[src/rtl/ps2_pkg.sv]
// Shared PS/2 types and constants for the host transmit and receive paths.
package ps2_pkg;

    typedef enum logic [2:0] {
        StIdle,
        StInhibit,
        StShift,
        StAck,
        StWaitIdle,
        StDone
    } ps2_tx_state_t;

    localparam int unsigned PS2_FRAME_BITS = 11;

    localparam logic [7:0] PS2_CMD_SET_LEDS = 8'hED;
    localparam logic [7:0] PS2_CMD_RESET    = 8'hFF;

    function automatic logic odd_parity(input logic [7:0] data);
        return ~^data;
    endfunction

endpackage

[src/rtl/ps2_host_tx_if.sv]
// Request/status and open-collector line bundle of the PS/2 host transmitter.
interface ps2_host_tx_if;
    logic [7:0] tx_data;
    logic       tx_valid;
    logic       tx_ready;
    logic       ps2_clk_i;
    logic       ps2_data_i;
    logic       ps2_clk_oe;
    logic       ps2_data_oe;
    logic       busy;
    logic       done;
    logic       ack_ok;
    logic       err;

    modport master (
        output tx_data, tx_valid, ps2_clk_i, ps2_data_i,
        input  tx_ready, ps2_clk_oe, ps2_data_oe, busy, done, ack_ok, err
    );

    modport slave (
        input  tx_data, tx_valid, ps2_clk_i, ps2_data_i,
        output tx_ready, ps2_clk_oe, ps2_data_oe, busy, done, ack_ok, err
    );
endinterface

[src/rtl/ps2_line_sync.sv]
// Two-flop synchronizer for the PS/2 clock and data lines plus a clock falling-edge strobe.
module ps2_line_sync (
    input  logic clk,
    input  logic reset,
    input  logic clk_line,
    input  logic data_line,
    output logic clk_sync,
    output logic data_sync,
    output logic clk_fall
);
    logic [1:0] clk_ff_q;
    logic [1:0] data_ff_q;
    logic       clk_prev_q;

    // Idle bus level is high, so reset to 1 to avoid a spurious edge after reset.
    always_ff @(posedge clk or negedge reset) begin
        if (!reset) begin
            clk_ff_q   <= 2'b11;
            data_ff_q  <= 2'b11;
            clk_prev_q <= 1'b1;
        end else begin
            clk_ff_q   <= {clk_ff_q[0], clk_line};
            data_ff_q  <= {data_ff_q[0], data_line};
            clk_prev_q <= clk_ff_q[1];
        end
    end

    assign clk_sync  = clk_ff_q[1];
    assign data_sync = data_ff_q[1];
    assign clk_fall  = clk_prev_q & ~clk_ff_q[1];
endmodule

[src/rtl/ps2_host_tx.sv]
// Host-to-device PS/2 command transmitter: inhibit, 11-bit frame, device ACK.
// Defining PS2_TX_TIMEOUT_EN adds a watchdog from clock release to end of frame.
module ps2_host_tx
    import ps2_pkg::*;
#(
    parameter int unsigned INHIBIT_CYCLES = 10000,
    parameter int unsigned TIMEOUT_CYCLES = 2000000
) (
    input logic          clk,
    input logic          reset,
    ps2_host_tx_if.slave bus
);
    localparam int unsigned CntMax =
        (INHIBIT_CYCLES > TIMEOUT_CYCLES) ? INHIBIT_CYCLES : TIMEOUT_CYCLES;
    localparam int unsigned CntW = $clog2(CntMax + 1);

    ps2_tx_state_t state_q, state_d;
    logic [CntW-1:0] cnt_q, cnt_d;
    logic [3:0]      bit_cnt_q, bit_cnt_d;
    logic [8:0]      shift_q, shift_d;
    logic            data_oe_q, data_oe_d;
    logic            ack_q, ack_d;

    logic clk_s, data_s, clk_fall;
    logic tx_ready, busy, clk_oe, data_oe, done, ack_ok, err;

    ps2_line_sync u_line_sync (
        .clk       (clk),
        .reset     (reset),
        .clk_line  (bus.ps2_clk_i),
        .data_line (bus.ps2_data_i),
        .clk_sync  (clk_s),
        .data_sync (data_s),
        .clk_fall  (clk_fall)
    );

    always_ff @(posedge clk or negedge reset) begin
        if (!reset) begin
            state_q   <= StIdle;
            cnt_q     <= '0;
            bit_cnt_q <= '0;
            shift_q   <= '0;
            data_oe_q <= 1'b0;
            ack_q     <= 1'b0;
        end else begin
            state_q   <= state_d;
            cnt_q     <= cnt_d;
            bit_cnt_q <= bit_cnt_d;
            shift_q   <= shift_d;
            data_oe_q <= data_oe_d;
            ack_q     <= ack_d;
        end
    end

    always_comb begin
        state_d   = state_q;
        cnt_d     = cnt_q;
        bit_cnt_d = bit_cnt_q;
        shift_d   = shift_q;
        data_oe_d = data_oe_q;
        ack_d     = ack_q;
        tx_ready  = 1'b0;
        busy      = 1'b1;
        clk_oe    = 1'b0;
        data_oe   = 1'b0;
        done      = 1'b0;
        ack_ok    = 1'b0;
        err       = 1'b0;

        unique case (state_q)
            StIdle: begin
                tx_ready = 1'b1;
                busy     = 1'b0;
                if (bus.tx_valid) begin
                    shift_d   = {odd_parity(bus.tx_data), bus.tx_data};
                    cnt_d     = '0;
                    bit_cnt_d = '0;
                    ack_d     = 1'b0;
                    state_d   = StInhibit;
                end
            end
            StInhibit: begin
                clk_oe = 1'b1;
                cnt_d  = cnt_q + CntW'(1);
                // Start bit goes out in the last inhibit cycle and is held into SHIFT.
                if (cnt_q == CntW'(INHIBIT_CYCLES - 1)) begin
                    data_oe   = 1'b1;
                    data_oe_d = 1'b1;
                    cnt_d     = '0;
                    state_d   = StShift;
                end
            end
            StShift: begin
                data_oe = data_oe_q;
                if (clk_fall) begin
                    bit_cnt_d = bit_cnt_q + 4'd1;
                    if (bit_cnt_q == 4'(PS2_FRAME_BITS - 2)) begin
                        data_oe_d = 1'b0;
                        state_d   = StAck;
                    end else begin
                        data_oe_d = ~shift_q[0];
                        shift_d   = shift_q >> 1;
                    end
                end
            end
            StAck: begin
                if (clk_fall) begin
                    ack_d   = ~data_s;
                    state_d = StWaitIdle;
                end
            end
            StWaitIdle: begin
                if (clk_s && data_s) begin
                    state_d = StDone;
                end
            end
            StDone: begin
                done    = 1'b1;
                ack_ok  = ack_q;
                err     = ~ack_q;
                state_d = StIdle;
            end
            default: state_d = StIdle;
        endcase

`ifdef PS2_TX_TIMEOUT_EN
        // Placed last so an expiring watchdog overrides any edge in the same cycle.
        if (state_q inside {StShift, StAck, StWaitIdle}) begin
            cnt_d = cnt_q + CntW'(1);
            if (cnt_q == CntW'(TIMEOUT_CYCLES - 1)) begin
                ack_d     = 1'b0;
                data_oe_d = 1'b0;
                state_d   = StDone;
            end
        end
`endif
    end

    assign bus.tx_ready    = tx_ready;
    assign bus.busy        = busy;
    assign bus.ps2_clk_oe  = clk_oe;
    assign bus.ps2_data_oe = data_oe;
    assign bus.done        = done;
    assign bus.ack_ok      = ack_ok;
    assign bus.err         = err;
endmodule

[src/flat_wrapper.sv]
// flat-port wrapper written by rule: the top's interface ports become plain ports
module ps2_host_tx_flat import ps2_pkg::*;
#(
    parameter int unsigned INHIBIT_CYCLES = 10000,
    parameter int unsigned TIMEOUT_CYCLES = 2000000
)
  (clk, reset, bus_tx_data, bus_tx_valid, bus_ps2_clk_i, bus_ps2_data_i, bus_tx_ready, bus_ps2_clk_oe, bus_ps2_data_oe, bus_busy, bus_done, bus_ack_ok, bus_err);
  ps2_host_tx_if bus_i ();
  input logic clk;
  input logic reset;
  input wire logic [$bits(bus_i.tx_data)-1:0] bus_tx_data;
  input wire logic [$bits(bus_i.tx_valid)-1:0] bus_tx_valid;
  input wire logic [$bits(bus_i.ps2_clk_i)-1:0] bus_ps2_clk_i;
  input wire logic [$bits(bus_i.ps2_data_i)-1:0] bus_ps2_data_i;
  output wire logic [$bits(bus_i.tx_ready)-1:0] bus_tx_ready;
  output wire logic [$bits(bus_i.ps2_clk_oe)-1:0] bus_ps2_clk_oe;
  output wire logic [$bits(bus_i.ps2_data_oe)-1:0] bus_ps2_data_oe;
  output wire logic [$bits(bus_i.busy)-1:0] bus_busy;
  output wire logic [$bits(bus_i.done)-1:0] bus_done;
  output wire logic [$bits(bus_i.ack_ok)-1:0] bus_ack_ok;
  output wire logic [$bits(bus_i.err)-1:0] bus_err;
  assign bus_i.tx_data = bus_tx_data;
  assign bus_i.tx_valid = bus_tx_valid;
  assign bus_i.ps2_clk_i = bus_ps2_clk_i;
  assign bus_i.ps2_data_i = bus_ps2_data_i;
  assign bus_tx_ready = bus_i.tx_ready;
  assign bus_ps2_clk_oe = bus_i.ps2_clk_oe;
  assign bus_ps2_data_oe = bus_i.ps2_data_oe;
  assign bus_busy = bus_i.busy;
  assign bus_done = bus_i.done;
  assign bus_ack_ok = bus_i.ack_ok;
  assign bus_err = bus_i.err;
  ps2_host_tx #(.INHIBIT_CYCLES(INHIBIT_CYCLES), .TIMEOUT_CYCLES(TIMEOUT_CYCLES)) u_core (.clk(clk), .reset(reset), .bus(bus_i));
endmodule
[config.mk]
export PLATFORM = asap7
export DESIGN_NAME = ps2_host_tx_flat
export DESIGN_NICKNAME = d
export VERILOG_FILES = /design/src/rtl/ps2_pkg.sv /design/src/rtl/ps2_host_tx_if.sv /design/src/rtl/ps2_line_sync.sv /design/src/rtl/ps2_host_tx.sv /design/src/flat_wrapper.sv
export SDC_FILE = /design/constraint.sdc
export NUM_CORES = 1
export LEC_CHECK = 0
export ABC_CLOCK_PERIOD_IN_PS = 380
export CORE_MARGIN = 0.75
export CORE_UTILIZATION = 54
export CORNER = WC
export DETAILED_ROUTE_END_ITERATION = 8
export DONT_BUFFER_PORTS = 1
export PLACE_DENSITY = 0.71
export SLEW_MARGIN = 20
export SYNTH_ARGS = -nofsm -noshare
export SYNTH_HDL_FRONTEND = slang
export SYNTH_SLANG_ARGS = --single-unit
[constraint.sdc]
# times in ps, capacitances in fF
create_clock -name clk -period 380 [get_ports clk]
set_input_delay 57 -clock clk [delete_from_list [all_inputs] [get_ports clk]]
set_output_delay 57 -clock clk [all_outputs]
set_load 1 [all_outputs]
==> metrics.log, run 1 <==
[metrics] run status: complete, but fails checks
[metrics] violations in the final reports: negative setup slack
[metrics] startpoint type of the worst setup path: flip-flop
[metrics] highest-count cells in the layout ignoring fill and taps: BUFx2 (70), DFFASRHQNx1 (44), TIEHIx1 (44), BUFx3 (30), BUFx6f (19)
[metrics] count of antenna-violating nets left after detailed routing: 0
[metrics] worst min-delay path category: input port to async pin
[metrics] P&R area growth vs syn: 39.7%
[metrics] FILL cells: a little under 300
[metrics] post-synthesis share of cell area spent on xor and xnor gates: under 10%
[metrics] maximum count of clock buffers along a single path: 2
[metrics] total area of multi-input combinational cells: between 20 and 25 µm²
[metrics] routed wire length: between 800 and 900 µm
[metrics] area fraction in and, or, nand and nor cells after synthesis: 26.7%
[metrics] critical-path maximum fanout: 2
[metrics] Inserted Clock Buffers: 5
[metrics] final worst-path setup slack: -75.7 ps
[metrics] I/O pin cnt: 20
[metrics] number of warnings issued by yosys: 1
[metrics] total half-perimeter wirelength after legalization and detailed placement: roughly 510 µm
[metrics] register area share after synthesis: between 40% and 50%
[metrics] achievable clock frequency: roughly 2.2 GHz
[metrics] Relative slew margins: about two thirds
[metrics] final setup skew: 11.5 ps
[metrics] final-stage net count: 417
[metrics] endpoint of the lowest-slack register-to-register path: u_core.cnt_q[13]
[metrics] ratio of routed vias to standard cells: 6.56
[metrics] clock tree from TritonCTS: built
[metrics] core area: around 67 µm²
[metrics] GRT Util Overall: 10.5%
[metrics] Synth async-reset ratio: 100%
[metrics] largest cells by area after synthesis: DFFASRHQNx1 (44%), NAND2x1 (4.6%), XOR2x2 (3.8%)
[metrics] Starting Density: 56.0%
[metrics] FF-to-FF path depth: 7
[metrics] reg-to-reg slack, setup: -68 ps
[metrics] crit path time final: 456 ps
[metrics] total area of sequential cells: between 15 and 20 µm²
[metrics] most common cell after layout, fill and taps aside: BUFx2
[metrics] number of instances in the synthesized netlist: between 200 and 300
[metrics] Pleak: approximately 660 nW
[metrics] period utilization: 120%
[metrics] Slew Limit Fails: 0
[metrics] mean instance size in the synthesized netlist: 0.150 µm²
[metrics] total number of H-tree levels: 2
[metrics] quantity of I/O buffers inserted on ports: 0
[metrics] slowest cell on the critical path: DFFASRHQNx1
[metrics] Setup violations, final: 43
[metrics] PD cells: about 6900 nW/µm²
[metrics] share of the core filled with cells in the final layout: between 70% and 80%
[metrics] horizontal die dimension: a little under 10 µm
[metrics] number of global-route vias before repair: between 2000 and 3000
[metrics] synthesized-area fraction occupied by ao, oa, aoi and oai cells: between 10% and 20%
[metrics] max_cap viols: 0
[metrics] wire length per cell: 1.77 µm
[metrics] arrival time of the worst setup path: around 400 ps
[metrics] final number of hold-violating endpoints: 0
[metrics] main combinational cell family by area after synthesis: simple AND/OR/NAND/NOR gates
[metrics] detailed-route via count: ~3000
[metrics] proportion of layout cells with a drive suffix above 1: about half
[metrics] combined area of all synthesized cells: 37.7 µm²
[metrics] most used cell, CP: OR4x1
[metrics] clock insertion delay at the later pin of the skew report: 84 ps
[metrics] Placed Instances: between 300 and 400
[metrics] largest net degree at the start of global routing: 40
[metrics] non-filler instance count after layout: between 400 and 500
[metrics] fraction of post-synthesis cell area in the top cell type by area: 44.2%
[metrics] Main synth FF type: DFFASRHQNx1
[metrics] setup repair after global routing missed its margin: yes
[metrics] first-pass GRT wire length: 1310 µm
[metrics] DIE AREA: a little under 100 µm²
[metrics] WS Path Type: flip-flop to output pin
[metrics] number of diodes added for antenna fixing: 0
[metrics] number of iterations in the first detailed-routing pass: 4
[metrics] die height: around 9.9 µm
[metrics] Unique masters post-synth: 35
[metrics] maximum VDD drop: about 2400 µV
[metrics] 1st-iter DRT viols: 49
[metrics] number of rows in the core area: 30
[metrics] GRT Residual Overflow: 0
[metrics] Critical Path End Type: output pin
[metrics] adder and majority gate portion of the synthesized area: 0%
[metrics] post-route worst hold slack: between 15 and 20 ps
[metrics] flip-flop and latch count after synthesis: 44
[metrics] crit path cell chain: OR4x1 -> OR3x1 -> OR4x1 -> OAI21x1
[metrics] Largest stage delay, worst path: 109 ps
[metrics] startpoint of the lowest-slack register-to-register path: u_core.cnt_q[3]
[metrics] actual transition at the worst max-transition pin: between 100 and 150 ps
[metrics] clock-pin slew on the worst setup and hold paths: between 50 and 60 ps
[metrics] RePlAce Congestion: roughly 0.55
[metrics] CTS root buf: BUFx2
[metrics] number of remaining DRC errors: 0
[metrics] number of sinks on the clock net: 44
[metrics] sum of negative setup slack: -1638 ps
[metrics] CP Data Required Time: 323 ps
[metrics] largest area contributor in the synthesized netlist: DFFASRHQNx1
[critical path: cells and delay by family (launching register included)]
kind / cells / cell delay, ps
and+or+nand+nor: 3 / 188
AOI/OAI and AO/OA: 1 / 20
DFF: 1 / 109
[how the worst max path moves through the flow]
stage,endpoint,startpoint,cells after the start
3_3_place_gp,u_core.cnt_q[8],u_core.cnt_q[0],5
5_1_grt,bus_ps2_data_oe,u_core.cnt_q[0],4
6_report,bus_ps2_data_oe,u_core.cnt_q[0],4
4_1_cts,bus_ps2_data_oe,u_core.cnt_q[1],4
3_5_place_dp,u_core.cnt_q[7],u_core.cnt_q[0],6
2_1_floorplan,u_core.cnt_q[14],u_core.cnt_q[5],6
[metal layers]
layer	vias up	wire length, µm	track usage [%]
M2	1666	269	21.7
M3	211	449	23.7
M6	0	0	0
M5	0	27	3.00
M1	1143	-	-
M4	29	77	2.33
M7	-	0	0
[cell usage after synthesis, types with 2 or more instances]
cell type	number
DFFASRHQNx1	44
NAND2x1	20
INVx1	19
OR3x1	14
OR4x1	13
AOI21x1	11
OA211x2	11
OR2x2	11
AND2x2	10
AND3x1	9
AO21x1	9
OAI21x1	9
XOR2x2	9
BUFx3	7
OR5x1	7
XNOR2x2	7
AND2x4	6
BUFx2	6
OA21x2	6
AND4x1	4
NOR2x1	3
AND3x2	2
AO32x1	2
NOR3x1	2
[area by class of cell]
class	count	area share, %
clock buffer	8	1.80
inverter	20	1.85
multi-input combinational	174	38.0
sequential	44	31.6
tap	60	3.32
tie	44	3.65
timing repair buffer	115	19.7
[timing repair]
action | CTS | global route
setup buffers | 25 | 18
endpoints found under the setup margin | 37 | 43
hold endpoints to repair | 53 | 1
pin swaps | 26 | 25
gates cloned | 3 | 0
hold buffers | 18 | 1
[state kept, by name, summed over array words and instances, names as in the netlist]
register / flops
u_core.cnt_q: 21
u_core.shift_q: 9
u_core.bit_cnt_q: 4
u_core.state_q: 3
u_core.u_line_sync.clk_ff_q: 2
u_core.u_line_sync.data_ff_q: 2
u_core.ack_q: 1
u_core.data_oe_q: 1
u_core.u_line_sync.clk_prev_q: 1
[per-stage QoR]
stage          setup WS (ps)  total power [W]  instance area (µm²)
2_1_floorplan          -37.6         0.000211                 39.7
3_3_place_gp           -23.9         0.000241                 44.4
3_5_place_dp           -30.8         0.000242                 44.4
4_1_cts                -80.2         0.000349                 50.7
5_1_grt                -91.0         0.000378                 52.7
6_report               -75.7         0.000366                 52.7
[cell families (layout without fill, tap and decap cells)]
logic type | after synthesis | in the layout
AND/OR/NAND/NOR | 103 | 103
other | 1 | 44
flip-flops | 44 | 44
AO/OA/AOI/OAI | 54 | 55
buffers and inverters | 34 | 143
XOR/XNOR | 16 | 16
[where the power goes]
group          internal (W)  leakage, nW  switching [W]
sequential         0.000106         93.4      0.0000133
combinational      0.000100          549      0.0000781
clock             0.0000347         16.5      0.0000331
Power figures use the tool's default switching activity.
==> inputs of run 2 (changes only) <==
--- a/config.mk
+++ b/config.mk
@@ -5,7 +5,9 @@
 export SDC_FILE = /design/constraint.sdc
 export NUM_CORES = 1
 export LEC_CHECK = 0
+export ABC_AREA = 1
 export ABC_CLOCK_PERIOD_IN_PS = 380
+export CAP_MARGIN = 40
 export CORE_MARGIN = 0.75
 export CORE_UTILIZATION = 54
 export CORNER = WC
==> run 2 against run 1 <==
Effect of this change: the run still ends with negative setup slack unresolved; fmax is 3.8% higher; non-clock buffer count increased by 32; setup slack better by 17 ps; count of clock-buffer cells in the layout shrank 2; register-to-register slack better by 9.8 ps; total power up 75%; via count grew 21%; cell count rose by 28%; global-route usage is essentially flat; largest power group unchanged.
==> metrics.log, run 2 <==
[metrics] routed wire length: 1030 µm (+25%)
[metrics] DIE AREA: 114 µm² (+17%)
[metrics] highest-count cells in the layout ignoring fill and taps: BUFx2 (100), NOR2x1 (54), DFFASRHQNx1 (44), TIEHIx1 (44), NAND2x1 (40)
[metrics] arrival time of the worst setup path: 382 ps (-17 ps)
[metrics] startpoint of the lowest-slack register-to-register path: u_core.state_q[2]
[metrics] Top Registers: u_core.cnt_q (21), u_core.shift_q (9), u_core.bit_cnt_q (4)
[metrics] Placement Cell Area: 53.2 µm² (+20%)
[metrics] clock tree from TritonCTS: built
[metrics] register with the most flip-flops: u_core.cnt_q
[metrics] library cell with the highest instance count after synthesis: NOR2x1
[metrics] quantity of I/O buffers inserted on ports: 0 (unchanged)
[metrics] P&R area growth vs syn: 40.5%
[metrics] largest area contributor in the synthesized netlist: DFFASRHQNx1
[metrics] number of remaining DRC errors: 0 (unchanged)
[metrics] Setup violations, final: 41 (-4.7%)
[metrics] reg-to-reg slack, setup: -58 ps (+10 ps)
[metrics] most instantiated cells after synthesis: NOR2x1 (63), NAND2x1 (57), DFFASRHQNx1 (44), INVx1 (34), OAI21x1 (21)
[metrics] number of diodes added for antenna fixing: 0 (unchanged)
[metrics] clock-pin slew on the worst setup and hold paths: 68 ps (+8 ps)
[metrics] startpoint type of the worst setup path: flip-flop
[metrics] maximum VDD drop: 3120 µV (+30%)
[metrics] detailed-route via count: 3691 (+21%)
[metrics] Inserted Clock Buffers: 5 (unchanged)
[metrics] WS Path Type: flip-flop to output pin
[metrics] setup repair after global routing missed its margin: yes
[metrics] number of warnings issued by yosys: 1 (unchanged)
[metrics] horizontal die dimension: 10.7 µm (+8.2%)
[metrics] Relative slew margins: 69.8% (+2.0 points)
[metrics] max_cap viols: 0 (unchanged)
[metrics] non-filler instance count after layout: 593 (+28%)
[metrics] total half-perimeter wirelength after legalization and detailed placement: 621 µm (+21%)
[metrics] Pleak: 759 nW (+15%)
[metrics] CTS root buf: BUFx2
[metrics] worst min-delay path category: input port to async pin
[metrics] flip-flop and latch count after synthesis: 44 (unchanged)
[metrics] M4 global-route usage: 1.95% (-0.38 points)
[metrics] Main synth FF type: DFFASRHQNx1
[metrics] Unique masters post-synth: 30 (-14%)
[metrics] FILL cells: 372 (+25%)
[metrics] first-pass GRT wire length: 1520 µm (+16%)
[metrics] period utilization: 116% (-4.4 points)
[metrics] total area of sequential cells: 16.7 µm² (unchanged)
[metrics] ratio of routed vias to standard cells: 6.22 (-5.1%)
[metrics] count of antenna-violating nets left after detailed routing: 0 (unchanged)
[metrics] crit path time final: 439 ps (-16.7 ps)
[metrics] total number of H-tree levels: 2 (unchanged)
[metrics] largest net degree at the start of global routing: 40 (unchanged)
[metrics] final worst-path setup slack: -59.0 ps (+16.7 ps)
[metrics] critical-path maximum fanout: 3 (+1)
[metrics] clock insertion delay at the later pin of the skew report: 87 ps (+3 ps)
[metrics] number of global-route vias before repair: 3305 (+16%)
[metrics] PD cells: 10100 nW/µm² (+45%)
[metrics] GRT Residual Overflow: 0 (unchanged)
[metrics] total area of multi-input combinational cells: 27.6 µm² (+37%)
[metrics] GR M3 Demand/Resource: 21.1% (-2.5 points)
[metrics] 1st-iter DRT viols: 47 (-4.1%)
[metrics] violations in the final reports: negative setup slack
[metrics] Slew Limit Fails: 0 (unchanged)
[metrics] GRT Util Overall: 10.6% (+0.041 points)
[metrics] total power consumption of the routed design: 0.000642 W (+75%)
[metrics] Layout Cell Area excl Fill: 63.8 µm² (+21%)
[metrics] Starting Density: 55.8% (-0.20 points)
[metrics] proportion of layout cells with a drive suffix above 1: 45.9% (-4.7 points)
[metrics] number of iterations in the first detailed-routing pass: 3 (-1)
[metrics] CP Data Required Time: 323 ps (about the same)
[metrics] FF-to-FF path depth: 10 (+3)
[metrics] maximum count of clock buffers along a single path: 2 (unchanged)
[metrics] core area: 81.3 µm² (+21%)
[metrics] Placed Instances: 508 (+29%)
[metrics] actual transition at the worst max-transition pin: 96.8 ps (-6.50 ps)
[metrics] Critical Path End Type: output pin
[metrics] number of sinks on the clock net: 44 (unchanged)
[metrics] largest cells by area after synthesis: DFFASRHQNx1 (37%), NOR2x1 (12%), NAND2x1 (11%)
[metrics] die height: 10.7 µm (+8.2%)
[metrics] most common cell after layout, fill and taps aside: BUFx2
[metrics] number of rows in the core area: 33 (+10%)
[metrics] final number of hold-violating endpoints: 0 (unchanged)
[metrics] worst slack at placement: -34.9 ps (-4.15 ps)
[metrics] fraction of post-synthesis cell area in the top cell type by area: 36.7% (-7.4 points)
[metrics] final setup skew: 10.7 ps (-0.742 ps)
[metrics] routing usage on M2: 26.5% (+4.8 points)
[metrics] gr busiest metal: M2
[metrics] endpoint of the lowest-slack register-to-register path: u_core.shift_q[4]
[metrics] number of instances in the synthesized netlist: 343 (+36%)
[metrics] combined area of all synthesized cells: 45.4 µm² (+20%)
[metrics] run status: complete, but fails checks
[metrics] mean instance size in the synthesized netlist: 0.132 µm² (-12%)
[metrics] wire length per cell: 1.74 µm (-2.1%)
[metrics] achievable clock frequency: 2.28 GHz (+3.8%)
[metrics] final-stage net count: 539 (+29%)
[metrics] RePlAce Congestion: 0.597 (+7.9%)
[metrics] flip-flop count of the largest register after layout: 21 (unchanged)
[metrics] I/O pin cnt: 20 (unchanged)
[metrics] Synth async-reset ratio: 100% (unchanged)
[metrics] register area share after synthesis: 36.7% (-7.4 points)
run 2: cell types whose count changed after synthesis, sizes merged, moves of 6 or more:
cell	previous run	this run
OR4	13	1
OR2	11	0
OA211	11	0
XNOR2	7	1
INV	20	37
OAI21	9	21
OR5	7	0
NAND2	21	61
OR3	14	4
NOR2	3	67
NAND3	0	7
run 2: worst max-delay path by stage:
stage	end	cells past startpoint	slack [ps]	start
floorplan	u_core.shift_q[7]	10	-35	u_core.state_q[0]
global placement	u_core.cnt_q[10]	7	-23	u_core.state_q[0]
detailed placement	u_core.shift_q[5]	8	-35	u_core.state_q[1]
CTS	bus_ps2_data_oe	5	-59	u_core.cnt_q[16]
global route	bus_ps2_data_oe	5	-72	u_core.state_q[2]
finish	bus_ps2_data_oe	5	-59	u_core.state_q[2]
run 2: final cells by class:
class / count / share of cell area, %
flip-flops and latches: 44 / 26.1
clock inverters: 2 / 0.251
repair buffers: 147 / 20.3
multi-input cells: 247 / 43.2
inverters: 37 / 3.15
well taps: 66 / 3.02
tie cells: 44 / 3.02
clock buffers: 6 / 0.891
run 2: metrics by stage:
stage | hold WS (ps) | util, % | setup TNS [ps]
detailed placement | 19.1 | 65.4 | -445
finish | 7.86 | 78.4 | -1124
floorplan | 14.2 | - | -309
global route | 2.49 | 78.4 | -1590
CTS | 8.33 | 74.2 | -861
global placement | 20.7 | 65.4 | -384
run 2: metal layers:
| layer | routed length, µm | share of wire, % |
|---|---|---|
| M7 | 0 | 0 |
| M6 | 0 | 0 |
| M5 | 20 | 1.9 |
| M4 | 113 | 11 |
| M3 | 539 | 52 |
| M2 | 357 | 35 |
run 2: cells by family after synthesis:
| family | Yosys count | share of synthesized area, % |
|---|---|---|
| AO/OA/AOI/OAI | 58 | 14.4 |
| XOR/XNOR | 15 | 5.30 |
| buffers and inverters | 52 | 7.32 |
| flip-flops | 44 | 36.7 |
| other | 1 | 0.0963 |
| AND/OR/NAND/NOR | 173 | 36.2 |
run 2: worst max-delay path, cell delays in order (launching register included):
cell         delay (ps)
DFFASRHQNx1         112
BUFx3                45
NAND2x2              27
NOR2x2               26
BUFx3                33
AO32x1               51
run 2: what timing repair did:
item	CTS	global route
setup endpoints to repair	35	45
setup buffers	34	27
hold buffers	20	0
pin swaps	37	46
gates cloned	3	0
endpoints found under the hold margin	63	0
run 2: power breakdown:
part / total (W) / switching [W] / internal [W]
clock network: 0.0000580 / 0.0000366 / 0.0000214
logic: 0.000443 / 0.000228 / 0.000214
registers: 0.000142 / 0.0000197 / 0.000122
==> inputs of run 3 (changes only) <==
--- a/config.mk
+++ b/config.mk
@@ -8,9 +8,11 @@
 export ABC_AREA = 1
 export ABC_CLOCK_PERIOD_IN_PS = 380
 export CAP_MARGIN = 40
+export CORE_ASPECT_RATIO = 0.8
 export CORE_MARGIN = 0.75
 export CORE_UTILIZATION = 54
 export CORNER = WC
+export CTS_BUF_LIST = BUFx4_ASAP7_75t_R
 export DETAILED_ROUTE_END_ITERATION = 8
 export DONT_BUFFER_PORTS = 1
 export PLACE_DENSITY = 0.71
==> run 3 against run 2 <==
Effect of this change: the run still ends with negative setup slack unresolved; non-clock buffer count grew 8; via count up 2.8%; utilization decreased by 0.92 points; first-iteration DRC count is 110% higher; register-to-register slack improved by 10 ps; critical path type unchanged; critical endpoint unchanged; largest power group unchanged; highest routed layer unchanged.
==> metrics.log, run 3 (same netlist as run 2, synthesis figures left out) <==
[metrics] final number of hold-violating endpoints: 0 (unchanged)
[metrics] actual transition at the worst max-transition pin: 112 ps (+15.5 ps)
[metrics] achievable clock frequency: 2.29 GHz (+0.42%)
[metrics] ratio of routed vias to standard cells: 6.37 (+2.4%)
[metrics] total half-perimeter wirelength after legalization and detailed placement: 649 µm (+4.6%)
[metrics] Placement Cell Area: 53.7 µm² (+0.88%)
[metrics] routed wire length: 1030 µm (-0.19%)
[metrics] startpoint type of the worst setup path: flip-flop
[metrics] quantity of I/O buffers inserted on ports: 0 (unchanged)
[metrics] Layout Cell Area excl Fill: 64.1 µm² (+0.48%)
[metrics] Starting Density: 54.9% (-0.92 points)
[metrics] period utilization: 115% (-0.48 points)
[metrics] max_cap viols: 0 (unchanged)
[metrics] RePlAce Congestion: 0.588 (-1.5%)
[metrics] share of the core filled with cells in the final layout: 77.5% (-0.92 points)
[metrics] total number of H-tree levels: 2 (unchanged)
[metrics] number of rows in the core area: 30 (-9.1%)
[metrics] CP Data Required Time: 323 ps (about the same)
[metrics] first-pass GRT wire length: 1530 µm (+1.1%)
[metrics] run status: complete, but fails checks
[metrics] number of remaining DRC errors: 0 (unchanged)
[metrics] 1st-iter DRT viols: 97 (+110%)
[metrics] die height: 9.70 µm (-9.1%)
[metrics] Critical Path End Type: output pin
[metrics] Slew Limit Fails: 0 (unchanged)
[metrics] PD cells: 10400 nW/µm² (+3.2%)
[metrics] post-route worst hold slack: 2.35 ps (-5.51 ps)
[metrics] core area: 82.7 µm² (+1.7%)
[metrics] reg-to-reg slack, setup: -48 ps (+10 ps)
[metrics] number of iterations in the first detailed-routing pass: 4 (+1)
[metrics] Pleak: 767 nW (+1.1%)
[metrics] worst slack at placement: -28.2 ps (+6.77 ps)
[metrics] final setup skew: 6.03 ps (-4.69 ps)
[metrics] most used cell, CP: BUFx3
[metrics] number of sinks on the clock net: 44 (unchanged)
[metrics] Largest stage delay, worst path: 109 ps (-4 ps)
[metrics] maximum VDD drop: 4170 µV (+34%)
[metrics] slowest cell on the critical path: DFFASRHQNx1
[metrics] setup repair after global routing missed its margin: yes
[metrics] clock-pin slew on the worst setup and hold paths: 43 ps (-24 ps)
[metrics] P&R area growth vs syn: 41.2%
[metrics] most common cell after layout, fill and taps aside: BUFx2
[metrics] proportion of layout cells with a drive suffix above 1: 46.5% (+0.62 points)
[metrics] number of diodes added for antenna fixing: 0 (unchanged)
[metrics] DIE AREA: 114 µm² (+0.15%)
[metrics] number of global-route vias before repair: 3275 (-0.91%)
[metrics] I/O pin cnt: 20 (unchanged)
[metrics] wire length per cell: 1.73 µm (-0.53%)
[metrics] arrival time of the worst setup path: 380 ps (-2 ps)
[metrics] clock insertion delay at the later pin of the skew report: 85 ps (-2 ps)
[metrics] CTS root buf: BUFx4
[metrics] GRT Util Overall: 10.4% (-0.14 points)
[metrics] Setup violations, final: 36 (-12%)
[metrics] count of antenna-violating nets left after detailed routing: 0 (unchanged)
[metrics] Relative slew margins: 64.9% (-4.8 points)
[metrics] horizontal die dimension: 11.8 µm (+10%)
[metrics] Inserted Clock Buffers: 5 (unchanged)
[metrics] highest-count cells in the layout ignoring fill and taps: BUFx2 (94), NOR2x1 (53), DFFASRHQNx1 (44), TIEHIx1 (44), NAND2x1 (42)
[metrics] final worst-path setup slack: -57.1 ps (+1.84 ps)
[metrics] register with the most flip-flops: u_core.cnt_q
[metrics] violations in the final reports: negative setup slack
[metrics] Top Registers: u_core.cnt_q (21), u_core.shift_q (9), u_core.bit_cnt_q (4)
[metrics] WS Path Type: flip-flop to output pin
[metrics] worst min-delay path category: input port to flip-flop
[metrics] maximum count of clock buffers along a single path: 2 (unchanged)
[metrics] critical-path maximum fanout: 3 (unchanged)
[metrics] final-stage net count: 547 (+1.5%)
[metrics] GRT Residual Overflow: 0 (unchanged)
[metrics] flip-flop count of the largest register after layout: 21 (unchanged)
[metrics] clock tree from TritonCTS: built
[metrics] largest net degree at the start of global routing: 45 (+13%)
[metrics] crit path time final: 437 ps (-1.84 ps)
[metrics] crit path cell chain: BUFx3 -> NAND2x2 -> NOR2x2 -> BUFx3 -> AO32x1
[metrics] detailed-route via count: 3793 (+2.8%)
## run 3: per-layer routing
metal | up-vias | wire length (µm) | track usage [%]
M7 | - | 0 | 0
M6 | 0 | 0 | 0
M5 | 0 | 15 | 1.80
M4 | 24 | 118 | 2.23
M3 | 261 | 503 | 20.1
M2 | 2092 | 390 | 26.9
M1 | 1416 | - | -
## run 3: repair_timing
item / CTS / global route
hold buffers: 9 / 5
gates cloned: 2 / 1
hold endpoints to repair: 47 / 13
endpoints found under the setup margin: 38 / 42
setup buffers: 43 / 22
pin swaps: 30 / 44
## run 3: power breakdown
group           total, W  leakage [nW]  internal (W)  switching, W
sequential      0.000141          94.7      0.000122     0.0000196
clock          0.0000617          12.8     0.0000223     0.0000394
combinational   0.000463           660      0.000229      0.000234
total           0.000666           767      0.000373      0.000293
## run 3: final timing paths
check                                                from                        endpoint  cells past startpoint
setup / recovery                        u_core.state_q[2]                 bus_ps2_data_oe                      5
hold / removal                             bus_tx_data[0]               u_core.shift_q[0]                      3
setup reg to reg                        u_core.state_q[1]               u_core.shift_q[3]                      9
hold reg to reg            u_core.u_line_sync.clk_ff_q[0]  u_core.u_line_sync.clk_ff_q[1]                      1
max in group asynchronous                           reset  u_core.u_line_sync.clk_ff_q[0]                      3
min in group asynchronous                           reset               u_core.shift_q[6]                      3
## run 3: area by class of cell
cell class / count / area, µm²
Timing Repair Buffer: 155 / 13.5
Tie cell: 44 / 1.92
Clock buffer: 5 / 0.510
Sequential cell: 44 / 16.7
Multi-Input combinational cell: 247 / 27.5
Clock inverter: 3 / 0.277
Tap cell: 60 / 1.75
Fill cell: 341 / 18.6
Inverter: 37 / 1.94
## run 3: metrics by stage
stage               std cells  setup TNS [ps]  power, W
global route              595           -1282  0.000689
global placement          510            -302  0.000458
detailed placement        510            -425  0.000462
finish                    595            -872  0.000666
floorplan                 386            -309  0.000390
CTS                       572            -470  0.000604
## run 3: worst max-delay path, delay by kind of cell, from the launching register on
| family | cells | cell delay [ps] |
|---|---|---|
| simple gates | 2 | 53 |
| buf+inv | 2 | 80 |
| compound gates | 1 | 53 |
| flops | 1 | 109 |
